## config.mk

```make
export PLATFORM = ihp-sg13g2
export DESIGN_NAME = apb4_reg_slave
export DESIGN_NICKNAME = d
export VERILOG_FILES = /design/src/rtl/apb4_reg_slave.sv
export SDC_FILE = /design/constraint.sdc
export NUM_CORES = 1
export LEC_CHECK = 0
export ABC_AREA = 1
export BUFFER_PORTS_ARGS = -buffer_cell sg13g2_buf_1
export CORE_ASPECT_RATIO = 0.75
export CORE_MARGIN = 25
export CORE_UTILIZATION = 35
export CTS_BUF_LIST = sg13g2_buf_4
export CTS_CLUSTER_DIAMETER = 120
export DETAILED_ROUTE_END_ITERATION = 7
export PLACE_DENSITY = 0.63
export SETUP_SLACK_MARGIN = 0.4
export SYNTH_ARGS = -nofsm -noshare
export SYNTH_HDL_FRONTEND = slang
export SYNTH_SLANG_ARGS = --single-unit
export TNS_END_PERCENT = 50
```

## constraint.sdc

```tcl
create_clock -name pclk -period 1.91 [get_ports pclk]
set_clock_uncertainty 0.15 [all_clocks]
set_input_delay 0.0955 -clock pclk [delete_from_list [all_inputs] [get_ports pclk]]
set_output_delay 0.0955 -clock pclk [all_outputs]
set_load 0.005 [all_outputs]
```

## src/rtl/apb4_reg_slave.sv

```systemverilog
// apb4_reg_slave: APB4 completer with a register bank, programmable wait states, byte strobes and error response
module apb4_reg_slave #(
  parameter int ADDR_WIDTH = 32,
  parameter int DATA_WIDTH = 32,
  parameter int STRB_WIDTH = DATA_WIDTH / 8,
  parameter int NUM_REGS = 16,
  parameter int WAIT_STATES = 1,
  parameter logic [31:0] ID_VALUE = 32'hA9B4_0001
) (
  input  logic                           pclk,
  input  logic                           preset,
  input  logic [ADDR_WIDTH-1:0]          paddr,
  input  logic                           psel,
  input  logic                           penable,
  input  logic                           pwrite,
  input  logic [DATA_WIDTH-1:0]          pwdata,
  input  logic [STRB_WIDTH-1:0]          pstrb,
  output logic [DATA_WIDTH-1:0]          prdata,
  output logic                           pready,
  output logic                           pslverr,
  output logic [NUM_REGS*DATA_WIDTH-1:0] reg_q,
  output logic                           wr_pulse,
  output logic [$clog2(NUM_REGS)-1:0]    wr_index
);
  localparam int LSB = $clog2(STRB_WIDTH);
  localparam int IW = $clog2(NUM_REGS);
  localparam logic [ADDR_WIDTH-1:0] ALIGN = ADDR_WIDTH'((1 << LSB) - 1);
  typedef enum logic [1:0] {IDLE, WAIT, DONE} state_t;
  state_t state, nxt;
  logic [2:0] cnt, cnt_nxt;
  logic [IW-1:0] idx, cur_idx;
  logic wr, err, cur_wr, cur_err, a_err, setup, commit;
  logic [DATA_WIDTH-1:0] regs [NUM_REGS];
  assign setup = psel && !penable;
  assign a_err = (|(paddr & ALIGN)) || (|(paddr >> (LSB + IW))) || (pwrite && paddr[LSB +: IW] == '0);
  // with zero wait states the transfer completes before the setup sample is latched
  assign cur_idx = state == IDLE ? paddr[LSB +: IW] : idx;
  assign cur_wr = state == IDLE ? pwrite : wr;
  assign cur_err = state == IDLE ? a_err : err;
  assign commit = state == DONE && wr && !err;
  always_comb begin
    nxt = state;
    cnt_nxt = cnt;
    case (state)
      IDLE: if (setup) begin
        cnt_nxt = 3'(WAIT_STATES);
        nxt = WAIT_STATES == 0 ? DONE : WAIT;
      end
      WAIT: begin
        cnt_nxt = cnt - 3'd1;
        nxt = !psel ? IDLE : cnt == 3'd1 ? DONE : WAIT;
      end
      default: nxt = IDLE;
    endcase
  end
  always_ff @(posedge pclk) begin
    if (preset) begin
      state <= IDLE;
      cnt <= '0;
      idx <= '0;
      wr <= 1'b0;
      err <= 1'b0;
      prdata <= '0;
      pready <= 1'b0;
      pslverr <= 1'b0;
      wr_pulse <= 1'b0;
      wr_index <= '0;
      for (int i = 0; i < NUM_REGS; i++) regs[i] <= i == 0 ? DATA_WIDTH'(ID_VALUE) : '0;
    end else begin
      state <= nxt;
      cnt <= cnt_nxt;
      if (state == IDLE && setup) begin
        idx <= paddr[LSB +: IW];
        wr <= pwrite;
        err <= a_err;
      end
      pready <= nxt == DONE;
      pslverr <= nxt == DONE && cur_err;
      prdata <= nxt == DONE && !cur_wr && !cur_err ? regs[cur_idx] : '0;
      wr_pulse <= commit;
      if (commit) begin
        wr_index <= idx;
        for (int b = 0; b < STRB_WIDTH; b++)
          if (pstrb[b]) regs[idx][8*b +: 8] <= pwdata[8*b +: 8];
      end
    end
  end
  for (genvar i = 0; i < NUM_REGS; i++) assign reg_q[i*DATA_WIDTH +: DATA_WIDTH] = regs[i];
endmodule

```

# Yosys cells after proc, flatten, opt, wreduce, memory -nomap -nowiden
# Memory sizes are Yosys's and may differ from the RTL's. A register that Yosys moved wholly into a read port is not among the register bits.
# Cells that the tools add are included.
[op_classes]
bitwise = 1
eq_ne = 5
reduce_logical = 22
muxes = 30
add_sub_neg = 1
[ops]
columns = ["operator", "n"]
rows = [
  ["$mux 32", 1],
  ["$reduce_or 32->1", 1],
  ["$reduce_or 26->1", 1],
  ["$mux 1", 20],
  ["$mux 4", 3],
  ["$logic_and 1x1->1", 8],
  ["$mux 2", 3],
  ["$pmux 3 s2", 1],
  ["$eq 2x2->1 const B", 2],
  ["$logic_not 1->1", 4],
  ["$logic_not 4->1", 1],
  ["$pmux 2 s2", 1],
  ["$reduce_or 2->1", 2],
  ["$eq 3x1->1 const B", 1],
  ["$mux 3", 1],
  ["$sub 3x1->3 const B", 1],
  ["$eq 2x1->1 const B", 1],
  ["$logic_not 2->1", 1],
  ["$logic_or 1x1->1", 2],
  ["$ne 2x2->1 const B", 1],
  ["$reduce_and 2->1", 1],
  ["$reduce_bool 2->1", 1],
  ["$not 1->1", 1],
]
[totals]
inputBits = 73
ff_bits = 18
memories = 1
word_cells = 69
ramBits = 512
[mem_list]
columns = ["memory", "depth", "word_bits", "read_ports", "rd_ports_with_merged_regs", "wr", "line", "text"]
rows = [
  ["regs", 16, 32, 17, 1, 16, "33", "logic [DATA_WIDTH-1:0] regs [NUM_REGS];"],
]

# Longest topological paths before layout
[logic_depth]
ltp_word = 9
depth_mapped = 16

# Least setup slack after synthesis
# Ideal clock, no wire load.
[synth_timing]
path_type = "reg-to-reg"
startpoint = "register, netlist name pready"
endpoint = "register prdata[20], read port of regs"
slack_ps = 461
arrival_time_ps = 1181
period_less_slack_ps = 1449
path_stages_with_launch = 16
path_cell_list = "dfrbpq_1 > buf_8 > nor2_2 > buf_8 > nand2_2 > buf_8 > nand2_2 > buf_8 > buf_16 > buf_16 > nand2b_1 > nand3_1 > nand3_1 > nand2_2 > nand2_2 > nor2b_2"
[synth_lines]
columns = ["item", "line", "text"]
rows = [
  ["end: declaration", "18", "output logic [DATA_WIDTH-1:0] prdata,"],
]

==> results.cfg <==
[setup_path]
cp.required_ns = 2.20
worst_setup_path_start_kind = flip-flop
cp_num_buf_inv = 6
end_kind = flip-flop
path_max_fanout = 8
slowest_stage = dfrbpq_2
slowest_delay_ns = 0.21
critPathArrivalTime_ns = 1.99
crit_chain = buf_8, inv_8, nand2_2, nand2_2, nand2_2, buf_8, buf_16, buf_16, buf_16, nand2b_1, nand3_1, nand2_1, nand2_1, nand3_1, nor2b_2
critical_path_class = flip-flop to flip-flop
crit_family = simple AND/OR/NAND/NOR gates

[clock_tree]
htreeDepth = 4
clk_latency_ns = 0.55
cts_tree = built
path_clk_slew_ns = 0.06
ctsLongestPathBuffers = 3
numCtsBuffers = 88
clock_sinks = 561
cts_root_buf = buf_4

[floorplan]
rows = 89
die_w_um = 501
die_area_sq_um = 194000
die_h_um = 388
tap-cell-count = 0
initial_core_util = 0.352
io_pins = 624
coreArea_sq_um = 151000

[layout]
fin_util = 0.453
diodes = 0
final_common_cell = buf_1
fin_cells = 4910
drive_above_1_share = 0.184
mostFrequentLayoutCells = 813 x buf_1, 623 x nand2_1, 561 x tiehi
fill_cells = 9254
syn_to_final_growth_pct = 28.5
fin_nets = 4974

[yosys]
syn_inst = 3388
netlist_area_sq_um = 53400
yosysSeqAreaShare = 0.515
synth_cell_type_count = 31
ys_seq_elements = 561
yosysWarnings = 1
syn_area_per_cell_sq_um = 15.8

[grt]
grt_max_degree = 17
grt_pass1_wl_mm = 247
track_usage = 0.117
antenna_found_initial = 0
grt_overflow = 0
grt_pass1_vias = 28000

[placement]
pre_cts_ws_ns = -0.0893
place_congestion = 0.582
place_inst = 4643
io_buffer_count = 623
hpwl_mm = 149

[power_and_ir_drop]
leakagePower_nw = 5530
powerDensity_nw_per_um2 = 339
power_frac_comb = 0.116
worst_ir_drop_vdd_v = 0.0106
switching_share = 0.196
p_sw_mw = 4.55
p_int_mw = 18.7
pwr-share-seq = 0.678
pwr-share-clk = 0.206
total_power_mw = 23.3

[drt]
via_per_inst = 5.60
metal4RoutedLength_mm = 5.13
wl_mm = 182
wl_metal3_mm = 95.7
routed.top_layer = Metal5
post-route-drc-count = 0
drt-metal2-wl_mm = 81.4
drt_pass1_iterations = 5
routedWlPerCell_um = 37.2
ant_nets = 0
vias = 27500
drt_iter0_drc = 1689

[run_status]
violations = max-fanout violations
status = finished with violations

[sta]
fmax_mhz = 586
fin_ws_ns = 0.203
slew_violations = 0
finalHoldViolCount = 0
max_slew_margin = 0.828
drv_fanout = 1
worst_pin_slew_ns = 0.431
period_needed_ns = 1.71
setup_viol = 0
finalCritPeriodShare = 0.894
rsz0062_at_grt = true

[hold_path]
min-delay-path-class = input pin to flip-flop

[run]
cap_viol_max_count = 0
-- registers in the layout (all words and copies together) (netlist names) --
register and cells:
regs 512, prdata 32, idx 4, wr_index 4, cnt 3, err 1, pready 1, pslverr 1
state 1, wr 1, wr_pulse 1
-- kinds of logic (layout without fill, tap and decap cells) --
| family | count (synthesis) | in the layout | synth area share |
|---|---|---|---|
| AO/OA/AOI/OAI | 601 | 601 | 0.103 |
| XOR/XNOR | 1 | 1 | 0.000272 |
| buffers and inverters | 450 | 1412 | 0.0987 |
| other | 1 | 561 | 0.000136 |
| AND/OR/NAND/NOR | 1774 | 1774 | 0.283 |
| flip-flops | 561 | 561 | 0.515 |
-- metrics by stage --
step | hold WS (ns) | TNS (ns) | area [sq um]
2_1_floorplan | 0.0677 | 0 | 57400
3_3_place_gp | 0.136 | -1.02 | 61000
3_5_place_dp | 0.139 | -1.66 | 61000
4_1_cts | 0.0221 | 0 | 65700
5_1_grt | 0.0169 | 0 | 68600
6_report | 0.0876 | 0 | 68600
-- cell usage after synthesis --
| library cell | instances | area (sq um) |
|---|---|---|
| a21oi_1 | 75 | 680 |
| buf_8 | 61 | 1440 |
| nand4_1 | 1 | 10.9 |
| nor4_2 | 2 | 43.5 |
| nand2_2 | 19 | 207 |
| nand2b_2 | 94 | 1360 |
| nand2b_1 | 261 | 2370 |
| nor2b_2 | 33 | 419 |
| nor4_1 | 5 | 54.4 |
| a22oi_1 | 10 | 108 |
| dfrbpq_1 | 561 | 27500 |
| buf_16 | 14 | 635 |
| nand2_1 | 908 | 6590 |
| nor3_2 | 2 | 32.7 |
| inv_1 | 121 | 659 |
| xor2_1 | 1 | 14.5 |
| buf_2 | 128 | 1160 |
| inv_4 | 2 | 21.8 |
| tiehi | 1 | 7.26 |
| buf_1 | 57 | 414 |
| nor2_2 | 3 | 32.7 |
| nor3_1 | 10 | 90.7 |
| inv_2 | 5 | 36.3 |
| o21ai_1 | 515 | 4670 |
| nor2b_1 | 1 | 9.07 |
| and2_1 | 6 | 54.4 |
| inv_8 | 1 | 18.1 |
| nor2_1 | 25 | 181 |
| a21oi_2 | 1 | 14.5 |
| buf_4 | 61 | 885 |
| nand3_1 | 404 | 3670 |
-- layout make-up --
cell class | instances | area (sq um) | share of cell area
timing repair buffer | 1184 | 12900 | 0.189
sequential | 561 | 27500 | 0.401
clock buffer | 97 | 1410 | 0.0205
tie | 561 | 4070 | 0.0594
inverter | 129 | 737 | 0.0107
clock inverter | 2 | 21.8 | 0.000317
multi-input combinational | 2376 | 21900 | 0.320
-- routing by layer --
layer,up-vias,track usage
Metal2,12900,0.241
Metal1,13900,-
Metal5,-,0.000260
Metal4,12,0.00170
Metal3,647,0.226
-- final timing paths --
path                                                 from  slack [ns]  cells after the start                          to
worst min-delay path                           pwdata[20]        0.09                      4  regs[15][20]$_SDFFCE_PN0P_
worst min register to register  regs[10][1]$_SDFFCE_PN0P_        0.15                      2   regs[10][1]$_SDFFCE_PN0P_
worst max register to register          pready$_SDFF_PP0_        0.20                     15       prdata[23]$_SDFF_PP0_
worst max-delay path                    pready$_SDFF_PP0_        0.20                     15       prdata[23]$_SDFF_PP0_
-- power groups by stage --
| stage | clock network [mW] | registers (mW) | logic, mW |
|---|---|---|---|
| floorplan | 0 | 16.0 | 1.56 |
| global placement | 0 | 16.0 | 2.13 |
| detailed placement | 0 | 16.0 | 2.15 |
| CTS | 4.80 | 15.8 | 2.48 |
| global route | 5.24 | 15.7 | 2.93 |
| finish | 4.79 | 15.8 | 2.69 |
-- timing repair --
| action | in CTS | in global routing |
|---|---|---|
| setup buffers | 38 | 56 |
| endpoints found under the setup margin | 544 | 548 |
| pin swaps | 59 | 98 |
| endpoints found under the hold margin | 472 | 9 |
| hold buffers | 71 | 3 |
| gates resized for setup | 324 | 400 |
-- worst reg2reg max path, stage by stage (launching register included) --
cell and delay, ns:
dfrbpq_2 0.21, buf_8 0.08, inv_8 0.02, nand2_2 0.10, nand2_2 0.06, nand2_2 0.12
buf_8 0.12, buf_16 0.09, buf_16 0.08, buf_16 0.07, nand2b_1 0.04, nand3_1 0.18
nand2_1 0.07, nand2_1 0.07, nand3_1 0.04, nor2b_2 0.10
No activity file was read; power rests on OpenSTA's default activity.
